## src/rtl/vga_capture_pkg.sv

```systemverilog
// Shared definitions for the VGA capture block: FSM states, CRC constants
// and the bit layout of the 8-bit VGA PMOD bus.
package vga_capture_pkg;

  typedef enum logic [1:0] {
    ST_SEARCH = 2'd0,
    ST_TRACK  = 2'd1,
    ST_LOCKED = 2'd2
  } state_t;

  localparam logic [15:0] CRC_POLY = 16'h1021;
  localparam logic [15:0] CRC_INIT = 16'hFFFF;

  // vga_pmod = {hs, b1, g1, r1, vs, b0, g0, r0}
  localparam int unsigned PMOD_R0 = 0;
  localparam int unsigned PMOD_G0 = 1;
  localparam int unsigned PMOD_B0 = 2;
  localparam int unsigned PMOD_VS = 3;
  localparam int unsigned PMOD_R1 = 4;
  localparam int unsigned PMOD_G1 = 5;
  localparam int unsigned PMOD_B1 = 6;
  localparam int unsigned PMOD_HS = 7;

  function automatic logic [5:0] pmod_pixel(input logic [7:0] p);
    return {p[PMOD_B1], p[PMOD_B0], p[PMOD_G1], p[PMOD_G0], p[PMOD_R1], p[PMOD_R0]};
  endfunction

endpackage

```

## src/rtl/crc16_sym6.sv

```systemverilog
// Combinational CRC-16-CCITT update by one 6-bit symbol, MSB first.
module crc16_sym6
  import vga_capture_pkg::*;
(
  input  logic [15:0] crc_in,
  input  logic [5:0]  sym,
  output logic [15:0] crc_out
);

  logic [15:0] acc;

  always_comb begin
    acc = crc_in;
    for (int unsigned i = 0; i < 6; i++) begin
      if (acc[15] ^ sym[3'(5 - i)]) acc = {acc[14:0], 1'b0} ^ CRC_POLY;
      else                         acc = {acc[14:0], 1'b0};
    end
    crc_out = acc;
  end

endmodule

```

## src/rtl/vga_capture.sv

```systemverilog
// Passive VGA timing analyser: measures sync timing, locks onto a stable mode,
// CRCs each frame's active pixels and samples one probe pixel per frame.
module vga_capture
  import vga_capture_pkg::*;
#(
  parameter int unsigned VGA_WIDTH    = 640,
  parameter int unsigned VGA_HEIGHT   = 480,
  parameter int unsigned H_BACK_PORCH = 48,
  parameter int unsigned V_BACK_PORCH = 33,
  parameter logic        SYNC_ACTIVE  = 1'b1
) (
  input  logic        clk,
  input  logic        rst_n,
  input  logic [7:0]  vga_pmod,
  input  logic [9:0]  probe_x,
  input  logic [9:0]  probe_y,
  output logic [5:0]  probe_rgb,
  output logic        probe_valid,
  output logic        frame_done,
  output logic        locked,
  output logic [10:0] h_total,
  output logic [10:0] hsync_width,
  output logic [9:0]  v_total,
  output logic [9:0]  vsync_width,
  output logic [15:0] frame_crc
);

  localparam logic [10:0] H_START   = 11'(H_BACK_PORCH);
  localparam logic [10:0] H_END     = 11'(H_BACK_PORCH + VGA_WIDTH);
  localparam logic [9:0]  V_START   = 10'(V_BACK_PORCH);
  localparam logic [9:0]  V_END     = 10'(V_BACK_PORCH + VGA_HEIGHT);
  localparam logic [10:0] H_MAX     = '1;
  localparam logic [9:0]  V_MAX     = '1;
  localparam logic [7:0]  PMOD_IDLE = {~SYNC_ACTIVE, 3'b000, ~SYNC_ACTIVE, 3'b000};

  state_t      state, state_nxt;
  logic [7:0]  pmod_q;
  logic        hs_prev, vs_prev;
  logic        hs_act, vs_act, h_edge, v_edge;
  logic [10:0] hcount, hcount_cur, hs_cnt, x_cur;
  logic [9:0]  vcount, vcount_cur, vl_cnt, vs_lines, vt_new, y_cur;
  logic [9:0]  px_q, py_q;
  logic        v_pend, line_bad;
  logic        h_mismatch, vt_match, pix_active, probe_hit;
  logic [5:0]  pixel;
  logic [15:0] crc_run, crc_next;

  assign hs_act = (pmod_q[PMOD_HS] == SYNC_ACTIVE);
  assign vs_act = (pmod_q[PMOD_VS] == SYNC_ACTIVE);
  assign h_edge = (hs_prev == SYNC_ACTIVE) && !hs_act;
  assign v_edge = (vs_prev == SYNC_ACTIVE) && !vs_act;
  assign pixel  = pmod_pixel(pmod_q);
  assign locked = (state == ST_LOCKED);

  // Counters are resolved for the current sample so hcount reads 0 on the edge cycle.
  always_comb begin
    hcount_cur = h_edge ? '0 : ((hcount == H_MAX) ? H_MAX : hcount + 11'd1);
    vcount_cur = vcount;
    if (h_edge) vcount_cur = v_pend ? '0 : ((vcount == V_MAX) ? V_MAX : vcount + 10'd1);
    x_cur      = hcount_cur - H_START;
    y_cur      = vcount_cur - V_START;
    pix_active = (state != ST_SEARCH) &&
                 (hcount_cur >= H_START) && (hcount_cur < H_END) &&
                 (vcount_cur >= V_START) && (vcount_cur < V_END);
    probe_hit  = pix_active && (x_cur == {1'b0, px_q}) && (y_cur == py_q);
    h_mismatch = (hcount + 11'd1) != h_total;
    vt_new     = (h_edge && vl_cnt != V_MAX) ? vl_cnt + 10'd1 : vl_cnt;
    vt_match   = (vt_new == v_total);
  end

  always_comb begin
    state_nxt = state;
    case (state)
      ST_SEARCH: if (v_edge) state_nxt = ST_TRACK;
      ST_TRACK:  if (v_edge && vt_match && !line_bad && !(h_edge && h_mismatch))
                   state_nxt = ST_LOCKED;
      ST_LOCKED: if ((h_edge && h_mismatch) || (v_edge && !vt_match))
                   state_nxt = ST_TRACK;
      default:   state_nxt = ST_SEARCH;
    endcase
  end

  crc16_sym6 u_crc (
    .crc_in  (crc_run),
    .sym     (pixel),
    .crc_out (crc_next)
  );

  always_ff @(posedge clk) begin
    if (!rst_n) begin
      pmod_q  <= PMOD_IDLE;
      hs_prev <= ~SYNC_ACTIVE;
      vs_prev <= ~SYNC_ACTIVE;
      state   <= ST_SEARCH;
      hcount  <= '0;
      vcount  <= '0;
    end else begin
      pmod_q  <= vga_pmod;
      hs_prev <= pmod_q[PMOD_HS];
      vs_prev <= pmod_q[PMOD_VS];
      state   <= state_nxt;
      hcount  <= hcount_cur;
      vcount  <= vcount_cur;
    end
  end

  always_ff @(posedge clk) begin
    if (!rst_n) begin
      h_total     <= '0;
      hsync_width <= '0;
      hs_cnt      <= '0;
    end else if (h_edge) begin
      h_total     <= hcount + 11'd1;
      hsync_width <= hs_cnt;
      hs_cnt      <= '0;
    end else if (hs_act && hs_cnt != H_MAX) begin
      hs_cnt <= hs_cnt + 11'd1;
    end
  end

  // A coincident hsync edge is folded into the closing frame; the vcount
  // restart is deferred to the next hsync edge via v_pend.
  always_ff @(posedge clk) begin
    if (!rst_n) begin
      v_total     <= '0;
      vsync_width <= '0;
      vl_cnt      <= '0;
      vs_lines    <= '0;
      v_pend      <= 1'b0;
      line_bad    <= 1'b0;
    end else begin
      if (h_edge) begin
        v_pend <= 1'b0;
        vl_cnt <= vt_new;
        if (vs_act && vs_lines != V_MAX) vs_lines <= vs_lines + 10'd1;
        if (h_mismatch) line_bad <= 1'b1;
      end
      if (v_edge) begin
        v_total     <= vt_new;
        vsync_width <= vs_lines;
        vl_cnt      <= '0;
        vs_lines    <= '0;
        v_pend      <= 1'b1;
        line_bad    <= 1'b0;
      end
    end
  end

  always_ff @(posedge clk) begin
    if (!rst_n) begin
      crc_run     <= CRC_INIT;
      frame_crc   <= '0;
      frame_done  <= 1'b0;
      px_q        <= '0;
      py_q        <= '0;
      probe_rgb   <= '0;
      probe_valid <= 1'b0;
    end else begin
      frame_done <= v_edge && (state != ST_SEARCH);
      if (v_edge && state != ST_SEARCH) begin
        frame_crc <= crc_run;
        crc_run   <= CRC_INIT;
      end else if (pix_active) begin
        crc_run <= crc_next;
      end
      if (v_edge) begin
        px_q        <= probe_x;
        py_q        <= probe_y;
        probe_valid <= 1'b0;
      end else if (probe_hit) begin
        probe_rgb   <= pixel;
        probe_valid <= 1'b1;
      end
    end
  end

endmodule
```

## config.mk

```make
export PLATFORM = ihp-sg13g2
export DESIGN_NAME = vga_capture
export DESIGN_NICKNAME = d
export VERILOG_FILES = /design/src/rtl/vga_capture_pkg.sv /design/src/rtl/crc16_sym6.sv /design/src/rtl/vga_capture.sv
export SDC_FILE = /design/constraint.sdc
export NUM_CORES = 1
export LEC_CHECK = 0
export ABC_AREA = 1
export BUFFER_PORTS_ARGS = -buffer_cell sg13g2_buf_2
export CELL_PAD_IN_SITES_DETAIL_PLACEMENT = 0
export CELL_PAD_IN_SITES_GLOBAL_PLACEMENT = 2
export CORE_AREA = 25 25 209 249
export CTS_BUF_LIST = sg13g2_buf_16
export DETAILED_ROUTE_END_ITERATION = 8
export DIE_AREA = 0 0 234 274
export PLACE_DENSITY = 0.81
export RECOVER_POWER = 100
export SETUP_SLACK_MARGIN = 0.02
export SLEW_MARGIN = 20
export SYNTH_ARGS = -nofsm -noshare
export SYNTH_HDL_FRONTEND = slang
export SYNTH_SLANG_ARGS = --single-unit
```

## constraint.sdc

```tcl
create_clock -name clk -period 2.8 [get_ports clk]
set_input_delay 0.28 -clock clk [delete_from_list [all_inputs] [get_ports clk]]
set_output_delay 0.28 -clock clk [all_outputs]
set_load 0.005 [all_outputs]
```

# After elaboration in Yosys (flattened, before gate mapping)
# Cells that the tools add are included.
totals:
  register_bits: 168
  wordCells: 112
  output_inout_bits: 67
  input_bits: 30
classes:
  bitwise_logic: 14
  n_reduce_logical: 33
  eq_ne: 14
  n_addsub: 7
  n_lt_le_gt_ge: 4
  n_mux: 18
ops:
  columns: ["operator", "count"]
  rows:
  - ["13-bit 2-to-1 mux", 6]
  - ["10-bit 2-to-1 mux", 4]
  - ["10-bit by 1-bit adder with 10-bit output (second input constant)", 3]
  - ["11-bit by 1-bit adder with 11-bit output (second input constant)", 2]
  - ["11-bit 2-to-1 mux", 2]
  - ["10-bit == test", 2]
  - ["10-bit != test (second input constant)", 2]
  - ["3-bit NOT", 6]
  - ["1-bit logical AND", 17]
  - ["11-bit by 10-bit == test with 1-bit output", 1]
  - ["11-bit == test (second input constant)", 1]
  - ["11-bit by 6-bit greater-or-equal comparator with 1-bit output (second input constant)", 1]
  - ["11-bit by 10-bit < comparator with 1-bit output (second input constant)", 1]
  - ["11-bit != test", 1]
  - ["11-bit != test (second input constant)", 1]
  - ["11-bit by 6-bit subtractor with 11-bit output (second input constant)", 1]
  - ["10-bit == test (second input constant)", 1]
  - ["10-bit by 6-bit greater-or-equal comparator with 1-bit output (second input constant)", 1]
  - ["10-bit < comparator (second input constant)", 1]
  - ["10-bit by 6-bit subtractor with 10-bit output (second input constant)", 1]
  - ["2-bit 2-to-1 mux", 3]
  - ["2-bit case mux with 3 select lines", 1]
  - ["2-bit AND reduction", 3]
  - ["2-bit OR reduction", 3]
  - ["other kinds (12)", 25]

# Logic depth before layout (Yosys ltp)
# Gate-level depths: netlist of the first run.
depth:
  word_depth: 12
  depth_mapped: 25

# Modules after synthesis
# A second synthesis of the first run with hierarchy kept.
unflattened:
  cells_unflattened: 1027
  hier_area_um2: 15320.6
by_module_without_submodules:
  columns: ["module", "cells_each", "area_each_um2", "seq_area_each_um2", "instances"]
  rows:
  - ["vga_capture", 985, 14874.3, 8230.1, 1]
  - ["crc16_sym6", 42, 446.3, 0.0, 1]

# Worst setup path before layout of the first run
# OpenSTA, ideal clock, no wires.
synth_timing:
  path_kind: "register -> register"
  start: "reg hcount[0]"
  end: "reg probe_rgb[0]"
  stages_incl_launch_ff: 22
  t_arrival_ns: 1.967
  path_slack_ns: 0.713
  path_cell_list: "dfrbpq_1 buf_8 nand3_1 nor2_2 nand4_1 nor3_2 nand3_1 buf_4 nand2_2 nand3_1 nand2_2 nand2_2 xnor2_1 nor2_1 nand2_1 nor2_1 nand2_1 nor2b_1 nand3b_1 buf_4 nor3_2 nor2_2"
synth_between:
  elab_chain_len: 11
  word_cells_on_any_way: 15
  cone_classes: "2 x add/sub; 2 x order compare; 2 x eq/ne; 2 x mux; 7 x reduce/logical"
synth_rtl:
  columns: ["item", "line", "text"]
  rows:
  - ["from (decl)", "vga_capture.sv:40", "logic [10:0] hcount, hcount_cur, hs_cnt, x_cur;"]
  - ["from (signal assigned)", "vga_capture.sv:102", "hcount <= hcount_cur;"]
  - ["11-bit by 1-bit adder with 11-bit output or 11-bit == test (tied branches)", "vga_capture.sv:57", "hcount_cur = h_edge ? '0 : ((hcount == H_MAX) ? H_MAX : hcount + 11'd1);"]
  - ["11-bit 2-to-1 mux * (2 in a row)", "vga_capture.sv:57", null]
  - ["branches (longest 5 deep; another with 11-bit by 6-bit subtractor with 11-bit output)", null, null]
  - ["1-bit logical AND * (2 in a row)", "vga_capture.sv:65", "probe_hit = pix_active && (x_cur == {1'b0, px_q}) && (y_cur == py_q);"]
  - ["2-bit AND reduction (no line) *", null, null]
  - ["to (signal assigned)", "vga_capture.sv:171", "probe_rgb <= pixel;"]
  - ["to (decl)", "vga_capture.sv:17", "output logic [5:0] probe_rgb,"]
# Every way passes the cells marked *.
# A chain may end at the register's enable or synchronous reset.

# Final worst setup path of the first run
layout_timing:
  start: "reg vcount[0]"
  end: "reg probe_rgb[2]"
layout_between:
  elab_chain_len: 10
  word_cells_on_any_way: 14
  cone_classes: "2 x add/sub; 2 x order compare; 2 x eq/ne; 3 x mux; 5 x reduce/logical"
layout_rtl:
  columns: ["item", "line", "text"]
  rows:
  - ["from (decl)", "vga_capture.sv:41", "logic [9:0] vcount, vcount_cur, vl_cnt, vs_lines, vt_new, y_cur;"]
  - ["from (signal assigned)", "vga_capture.sv:103", "vcount <= vcount_cur;"]
  - ["10-bit by 1-bit adder with 10-bit output or 10-bit == test (tied branches)", "vga_capture.sv:59", "if (h_edge) vcount_cur = v_pend ? '0 : ((vcount == V_MAX) ? V_MAX : vcount + 10'd1);"]
  - ["10-bit 2-to-1 mux (2 in a row)", "vga_capture.sv:59", null]
  - ["10-bit 2-to-1 mux *", "vga_capture.sv:59", null]
  - ["branches (longest 4 deep; another with 10-bit by 6-bit subtractor with 10-bit output)", null, null]
  - ["1-bit logical AND *", "vga_capture.sv:65", null]
  - ["2-bit AND reduction (no line) *", null, null]
# Marked as above.

==> results.toml, run 1 <==
[routing]
via_per_inst = 4.91
dr.first_iter.drc_count = 257
ant_nets = 0
drt-total-wl_microns = 28300
vias = 6566
drtPass1Iterations = 4
drc = 0
routedWlPerCell_microns = 21.2

[synthesis]
syn_avg_cell_area_sq_um = 15.2
synthSimpleGateAreaFrac_pct = 24.9
synthMuxAreaShare_pct = 0
synth_xor_area_share_pct = 6.57
ys_ff_latch = 168
netlist_area_sq_um = 15200
yosysTopAreaCell = "dfrbpq_1"
synth_compound_area_share_pct = 7.62
synthCells = 1000
synth_comb_area_leader = "simple AND/OR/NAND/NOR gates"
synth_cell_types = 28
synth_commonest_cells = "nand2_1 (232), dfrbpq_1 (168), inv_1 (131)"
yosysWarnings = 1
ys.flop_type = "dfrbpq_1"
netlist.area_leader.share_pct = 54.0
synthTopCellsByArea = "dfrbpq_1 (54%), nand2_1 (11%), o21ai_1 (5.2%), inv_1 (4.7%), nor2_1 (4.6%)"
synth-seq-area-share_pct = 54.0
synth_most_common_cell = "nand2_1"

[finish]
fin_util_pct = 48.6
design_area_sq_um = 19500
multi_input_area_sq_um = 5950
final.fill_count = 2457
seqCellArea_sq_um = 8230
drive_gt1_share_pct = 8.53
areaGrowthSynthToFinish_pct = 28.1
antenna_cells = 0
nets = 1361

[power]
ir_worst_vdd_mv = 7.13
total_power_w = 0.00694
pwr-share-comb_pct = 2.6
sw_frac_of_total_pct = 15.5
intPower_w = 0.00586
power_leakage_nw = 1380
p_seq_share_pct = 47.2
clkPwrFrac_pct = 50.2
powerDensity_nw_per_um2 = 355
p_switching_w = 0.00108

[timing]
timing.final.max_slew_violations = 0
period_needed_ns = 2.44
slew_headroom_pct = 84.7
fanout_violations = 1
clock.fmax_ghz = 0.409
grt_setup_unrepaired = "false"
skew_ns = 0.00555
hold_viol = 0
worst_slew_pin_slew_ns = 0.383
setup_violations = 0
min_period_over_period_pct = 87.3
tns_ns = 0

[worst_setup_path]
arrival_ns = 2.61
critPathCaptureType = "flop"
rr_startpoint = "vcount[0]$_SDFF_PN0_"
cp.required_ns = 2.97
start_kind = "flop"
crit_type = "flop to flop"
worstSetupStartpoint = "vcount[0]$_SDFF_PN0_"
timing.critical_path.fanout_max = 6

[floorplanning]
ios = 97
die-area_sq_um = 64100
core_area_sq_um = 40200
tap_cells = 0
rows = 58
initial_utilization_pct = 37.9
fp.dieH_microns = 274
die_x_microns = 234

[placement]
io_buffers = 96
placed_cell_area_sq_um = 17400
hpwl_microns = 22600
routabilityCongestion = 0.495

[grt]
grtUsageTotal_pct = 6.01
grt_start_max_net_pins = 17
grt-ovfl-total = 0
antenna_found_initial = 0
first_global_vias = 6950
grt_pass1_wl_microns = 44800

[worst_hold_path]
min_from = "vga_pmod[6]"
hp-class = "primary input to flop"

[cts]
clock_latency_ns = 0.29
h-tree-depth = 5
cts_made_buffers = 49
cts_tree = "built"
cts-root-buf = "buf_16"
clkTransAtPathRegs_ns = 0.02
cts_max_path_buffers = 3
cts.sink_count = 168

[run_status]
outcome = "complete, but fails checks"
violations = "max-fanout violations"

[run]
max_cap_viol_count = 0
## flip-flops by register name, indices dropped and copies added, names as in the netlist, 6 cells and up
name and flops:
crc_run 16, pmod_q 8, probe_rgb 6, frame_crc 16
vl_cnt 10, vcount 10, px_q 10, hs_cnt 11
hcount 11, vs_lines 10, hsync_width 11, vsync_width 10
v_total 10, py_q 10, h_total 11
## power groups by stage
stage	Sequential, W	Clock, W	Combinational [W]
after floorplan	0.00329	0	0.000126
after global placement	0.00330	0	0.000185
after detailed placement	0.00330	0	0.000185
after CTS	0.00327	0.00353	0.000186
after global routing	0.00328	0.00365	0.000212
final	0.00327	0.00348	0.000182
## critical path, cell delays in order (launching register included)
cell	delay (ns)
dfrbpq_1	0.22
nand2_1	0.10
nor3_2	0.12
nand3_1	0.14
nor2b_2	0.10
nand3_1	0.20
nand2_1	0.07
nand2_1	0.07
nand2_1	0.15
nor2_2	0.08
nand4_1	0.11
nand2_2	0.12
nand2_1	0.10
nand2_1	0.11
nand2_1	0.06
nand2_1	0.05
nand2_1	0.04
nand2_1	0.05
nor2b_1	0.06
nand3_1	0.08
buf_2	0.13
nand2_1	0.05
nand2_2	0.05
nor2_2	0.05
## metal layers
metal   vias up  wire length [microns]  track usage [%]  part of all wire, %
Metal1     3769                      -                -                    -
Metal2     2765                  16100             15.4                   57
Metal3       32                  12000             9.25                   42
Metal4        0                    202                0                 0.71
Metal5        -                      0                0                    0
## area by class of cell
cell class | instances | area share [%]
tie | 168 | 6.25
inverter | 132 | 3.69
timing repair buffer | 149 | 5.83
multi-input combinational | 663 | 30.5
sequential | 168 | 42.2
clock buffer | 49 | 11.4
clock inverter | 8 | 0.223
## metrics by stage
stage,std cells,hold WS (ns),setup slack [ns]
2_1_floorplan,1167,0.246,0.713
3_3_place_gp,1276,0.268,0.237
3_5_place_dp,1276,0.276,0.219
4_1_cts,1333,0.103,0.206
5_1_grt,1337,0.0830,0.0152
6_report,1337,0.138,0.357
## layout by cell type (no fill, tap or decap), drive strengths merged
cell	count
tiehi	168
a21oi	24
nand2b	6
xnor2	48
xor2	21
nand2	251
nor2b	10
nand4	7
and2	3
a22oi	7
a21o	5
dfrbpq	168
nor3	30
a221oi	1
nand3	54
o21ai	87
buf	198
nor2	107
nand3b	2
inv	140
## cells by family after synthesis
group           Yosys count
simple gates            470
flops                   168
buf+inv                 168
compound gates          124
xor+xnor                 69
other cells               1
## final timing paths
check	end	slack, ns	cells after the start
worst max-delay path	probe_rgb[2]$_SDFFE_PN0P_	0.36	23
worst min-delay path	pmod_q[6]$_SDFF_PN0_	0.14	3
worst max register to register	probe_rgb[2]$_SDFFE_PN0P_	0.36	23
worst min register to register	vs_prev$_SDFF_PN0_	0.28	2
## timing repair
| item | CTS | global route |
|---|---|---|
| setup buffers | 0 | 4 |
| hold buffers | 0 | 0 |
| setup endpoints to repair | 0 | 21 |
| hold endpoints to repair | 0 | 0 |
| resized for setup | 0 | 3 |
Note: power is estimated with default switching activity, not from simulation.
==> inputs of run 2 (changes only) <==
Settings changed: CORE_AREA 25 25 209 249 to 20 20 204 244, DIE_AREA 0 0 234 274 to 0 0 224 264.
==> run 2 against run 1 <==
  * The run still ends with max-fanout violations unresolved
  * Via count fell by 0.84%
  * Design area barely moved
  * Global-route usage rose by 0.60 points
  * Sequential share of layout area barely moved
  * Hold slack improved by 0.0027 ns
  * Cell count fell by 0.45%
  * Core utilization fell by 0.17 points
  * Sequential cell count did not move
  * Power barely moved
  * Fmax fell by 3.9%
  * First-iteration DRC count fell by 40%
  * Die area fell by 7.8%
  * Largest cell class unchanged
==> results.toml, run 2 (same netlist as run 1, synthesis figures left out) <==
[grt]
first_global_vias = 6982
grtUsageTotal_pct = 6.61
grt_start_max_net_pins = 17
grt_pass1_wl_microns = 45300
antenna_found_initial = 0
grt-ovfl-total = 0

[routing]
drc = 0
ant_nets = 0
wl_metal4_microns = 320
wl_metal3_microns = 12000
via_per_inst = 4.89
drtPass1Iterations = 4
drt-total-wl_microns = 28500
vias = 6511
routedWlPerCell_microns = 21.4
dr.first_iter.drc_count = 155
wl_metal2_microns = 16200

[finish]
largestRegisters = "crc_run: 16 flops, frame_crc: 16 flops"
design_area_sq_um = 19500
areaGrowthSynthToFinish_pct = 27.9
final_common_cell = "nand2_1"
seqCellArea_sq_um = 8230
antenna_cells = 0
drive_gt1_share_pct = 9.09
final_cell_mix = "nand2_1 (232), dfrbpq_1 (168), tiehi (168), inv_1 (139), buf_1 (110)"
final.fill_count = 2476
multi_input_area_sq_um = 5960
nets = 1355

[worst_setup_path]
slowest_delay_ns = 0.23
timing.critical_path.fanout_max = 7
worst_path_max_delay_cell = "dfrbpq_1"
crit_top_cell = "nand2_1"
critPathCaptureType = "flop"
cp.required_ns = 2.97
arrival_ns = 2.71
start_kind = "flop"
crit_type = "flop to flop"
path_cells = "nand3_1 -> nor2_2 -> nand4_1 -> buf_2 -> nor3_2 -> nand3_1 -> buf_2 -> nand2_1 -> nand2_1 -> xnor2_1 -> nor2b_1 -> nand2_1 -> nor2_1 -> nand2_1 -> nor2_1 -> nand2_2 -> nor2_2 -> nand3_1 -> buf_2 -> nand2_2 -> nand2_2 -> nor2_2"
r2r_cells = 22
ff2ff_setup_slack_ns = 0.26

[worst_hold_path]
hp-class = "primary input to flop"
worstHoldPathCells = 3

[power]
ir_worst_vdd_mv = 7.65
sw_frac_of_total_pct = 15.6
intPower_w = 0.00586
powerDensity_nw_per_um2 = 356
pwr-share-comb_pct = 2.6
total_power_w = 0.00694
power_leakage_nw = 1390
p_switching_w = 0.00108
p_seq_share_pct = 47.2
clkPwrFrac_pct = 50.2

[floorplanning]
fp.dieH_microns = 264
core_area_sq_um = 40300
die_x_microns = 224
rows = 58
tap_cells = 0
initial_utilization_pct = 37.8
ios = 97
die-area_sq_um = 59100

[cts]
cts_max_path_buffers = 3
cts-root-buf = "buf_16"
h-tree-depth = 5
cts_made_buffers = 49
clkTransAtPathRegs_ns = 0.02
cts_tree = "built"
clock_latency_ns = 0.29
cts.sink_count = 168

[timing]
tns_ns = 0
worst_slack_ns = 0.257
fanout_violations = 1
skew_ns = 0.00503
clock.fmax_ghz = 0.393
timing.final.max_slew_violations = 0
min_period_over_period_pct = 90.8
period_needed_ns = 2.54
slew_headroom_pct = 85.8
worst_slew_pin_slew_ns = 0.356
setup_violations = 0
hold_viol = 0

[placement]
placed_cell_area_sq_um = 17300
io_buffers = 96
routabilityCongestion = 0.518
hpwl_microns = 22500
pre_cts_slack_ns = 0.228

[run_status]
outcome = "complete, but fails checks"
violations = "max-fanout violations"

[run]
max_cap_viol_count = 0
## run 2: worst max-delay path: cells and delay by family (launching register included)
family                    cells  cell delay, ns
DFF                           1            0.23
and+or+nand+nor              18            1.69
buffers and inverters         3            0.40
xor gates and xnor gates      1            0.11
## run 2: layout make-up
cell class,instances,share of cell area (%)
repair buffers,143,5.66
multi-input cells,663,30.6
tie cells,168,6.25
inverters,132,3.69
flip-flops and latches,168,42.2
clock buffers,49,11.4
clock inverters,8,0.223
## run 2: power by group through the flow
stage               registers [W]  clock network, W  logic (W)
CTS                       0.00327           0.00354   0.000185
finish                    0.00327           0.00348   0.000182
global placement          0.00330                 0   0.000185
detailed placement        0.00330                 0   0.000184
global route              0.00328           0.00365   0.000211
floorplan                 0.00329                 0   0.000126
## run 2: final timing paths
kind | start | endpoint
worst max-delay path | hcount[0]$_SDFF_PN0_ | probe_rgb[2]$_SDFFE_PN0P_
worst min-delay path | vga_pmod[7] | pmod_q[7]$_SDFF_PN0_
worst max register to register | hcount[0]$_SDFF_PN0_ | probe_rgb[2]$_SDFFE_PN0P_
worst min register to register | pmod_q[3]$_SDFF_PN0_ | vs_prev$_SDFF_PN0_
## run 2: timing repair
item / 4_1_cts / 5_1_grt
resized for setup: 0 / 5
hold buffers: 0 / 0
setup buffers: 0 / 2
setup endpoints to repair: 0 / 15
## run 2: stage by stage
| step | utilization, % | cells | hold slack [ns] |
|---|---|---|---|
| final | 48.4 | 1331 | 0.141 |
| after CTS | 48.6 | 1329 | 0.105 |
| after floorplan | - | 1167 | 0.246 |
| after global placement | 43.0 | 1272 | 0.250 |
| after detailed placement | 43.0 | 1272 | 0.259 |
| after global routing | 48.4 | 1331 | 0.116 |
## run 2: per-layer routing
metal | GRT usage (%) | part of all wire [%]
Metal2 | 17.3 | 57
Metal3 | 9.98 | 42
Metal4 | 0 | 1.1
Metal5 | 0 | 0
==> inputs of run 3 (changes only) <==
Settings changed: CORE_AREA 20 20 204 244 to 20 20 317 172, DIE_AREA 0 0 224 264 to 0 0 337 192, PLACE_DENSITY 0.81 to 0.79.
Clock period 2.8 ns to 2.23 ns, I/O delays scaled along.
==> run 3 against run 2 <==
  * The flow still finishes with violations (max-fanout violations)
  * First-iteration DRC count up 19%
  * Critical path depth unchanged
  * Clock skew up 0.0035 ns
  * Largest cell class unchanged
  * Highest routed layer unchanged
==> results.toml, run 3 (same netlist as run 1, synthesis figures left out) <==
[grt]
grt_start_max_net_pins = 17
use_metal3_pct = 10.2
grtUsagemetal2_pct = 14.4
grtUsageTotal_pct = 6.04
first_global_vias = 7118
grt-ovfl-total = 0
grt_pass1_wl_microns = 45700
grt.busiest_layer = "Metal2"
antenna_found_initial = 0
grt_use_metal4_pct = 0.00669

[placement]
placed_cell_area_sq_um = 17500
io_buffers = 96
routabilityCongestion = 0.472
hpwl_microns = 22600

[cts]
cts_made_buffers = 49
cts_tree = "built"
clkTransAtPathRegs_ns = 0.02
clock_latency_ns = 0.30
cts.sink_count = 168
h-tree-depth = 5
cts-root-buf = "buf_16"
cts_max_path_buffers = 3

[worst_setup_path]
timing.critical_path.fanout_max = 8
cp.required_ns = 2.40
worst_path_max_delay_cell = "dfrbpq_1"
critPathTopFamily = "simple AND/OR/NAND/NOR gates"
path_buf_inv = 3
slowest_delay_ns = 0.20
crit_top_cell = "nand2_2"
critPathCaptureType = "flop"
arrival_ns = 2.37
crit_type = "flop to flop"
start_kind = "flop"
path_cells = "nand3_1 -> nor2_2 -> nand4_1 -> nor3_1 -> nand3_1 -> buf_4 -> nand2_1 -> nand3_1 -> buf_2 -> nand2_2 -> nand2_2 -> xnor2_1 -> nor2_1 -> nand2_1 -> nor2_2 -> nand2_2 -> nor2_2 -> nand3_1 -> buf_8 -> nand2_2 -> nand2_2 -> nor2_2"

[routing]
ant_nets = 0
drt-total-wl_microns = 28900
drc = 0
wl_metal2_microns = 16100
vias = 6663
dr.first_iter.drc_count = 185
wl_metal4_microns = 148
drtPass1Iterations = 5
wl_metal3_microns = 12700
routedWlPerCell_microns = 21.1
via_per_inst = 4.86

[finish]
antenna_cells = 0
seqCellArea_sq_um = 8240
final.fill_count = 2716
drive_gt1_share_pct = 11.7
areaGrowthSynthToFinish_pct = 31.3
final_common_cell = "nand2_1"
largestRegisters = "crc_run: 16 flops, frame_crc: 16 flops"
design_area_sq_um = 20000
multi_input_area_sq_um = 6040
final_cell_mix = "nand2_1 (219), tiehi (168), dfrbpq_1 (165), inv_1 (136), buf_1 (136)"
nets = 1396
fin_util_pct = 45.8

[timing]
worst_slew_pin_slew_ns = 0.409
min_period_over_period_pct = 98.6
period_needed_ns = 2.20
setup_violations = 0
grt_setup_unrepaired = "true"
hold_viol = 0
clock.fmax_ghz = 0.455
skew_ns = 0.00853
tns_ns = 0
timing.final.max_slew_violations = 0
slew_headroom_pct = 83.7
fanout_violations = 1

[floorplanning]
fp.dieH_microns = 192
initial_utilization_pct = 34.9
die-area_sq_um = 64700
die_x_microns = 337
rows = 39
ios = 97
core_area_sq_um = 43700
tap_cells = 0

[power]
ir_worst_vdd_mv = 16.3
powerDensity_nw_per_um2 = 436
power_leakage_nw = 1580

[run_status]
outcome = "complete, but fails checks"
violations = "max-fanout violations"

[run]
max_cap_viol_count = 0

[worst_hold_path]
hp-class = "primary input to flop"
==> run 3: layout make-up <==
type,count,share of cell area [%]
clock inverters,8,0.218
repair buffers,184,7.55
tie cells,168,6.09
flip-flops and latches,168,41.2
clock buffers,49,11.1
inverters,132,3.72
multi-input cells,663,30.2
==> run 3: per-stage QoR <==
stage	setup slack (ns)	std cells	hold WS, ns	power [W]
after floorplan	0.143	1167	0.246	0.00429
after global placement	0.00286	1292	0.278	0.00438
after detailed placement	-0.0843	1292	0.281	0.00438
after CTS	0.00683	1351	0.0180	0.00879
after global routing	-0.294	1372	0.0295	0.00899
final	0.0307	1372	0.0753	0.00873
==> run 3: tightest hold or removal path: stages <==
cell and delay (ns):
buf_2 0.06, nand2_1 0.03, inv_1 0.02
==> run 3: path summary, 6_finish.rpt <==
kind / startpoint / slack [ns] / cells after the start / to
worst min-delay path: vga_pmod[3] / 0.08 / 3 / pmod_q[3]$_SDFF_PN0_
worst max register to register: hcount[1]$_SDFF_PN0_ / 0.03 / 22 / probe_rgb[0]$_SDFFE_PN0P_
worst min register to register: hsync_width[9]$_SDFFE_PN0P_ / 0.28 / 2 / hsync_width[9]$_SDFFE_PN0P_
worst max-delay path: hcount[1]$_SDFF_PN0_ / 0.03 / 22 / probe_rgb[0]$_SDFFE_PN0P_
==> run 3: per-layer routing <==
layer	up-vias	part of all wire [%]
Metal1	3843	-
Metal2	2776	56
Metal3	44	44
Metal4	0	0.51
Metal5	-	0
==> run 3: power breakdown <==
part / switching (W) / internal [W]
logic: 0.000166 / 0.0000755
registers: 0.0000162 / 0.00409
clock network: 0.00118 / 0.00319
total: 0.00137 / 0.00736
==> run 3: repair_timing <==
action | 4_1_cts | 5_1_grt
gates resized for setup | 2 | 46
setup endpoints to repair | 24 | 25
pin swaps | 4 | 21
hold buffers | 0 | 0
cloned | 0 | 0
setup buffers | 2 | 26
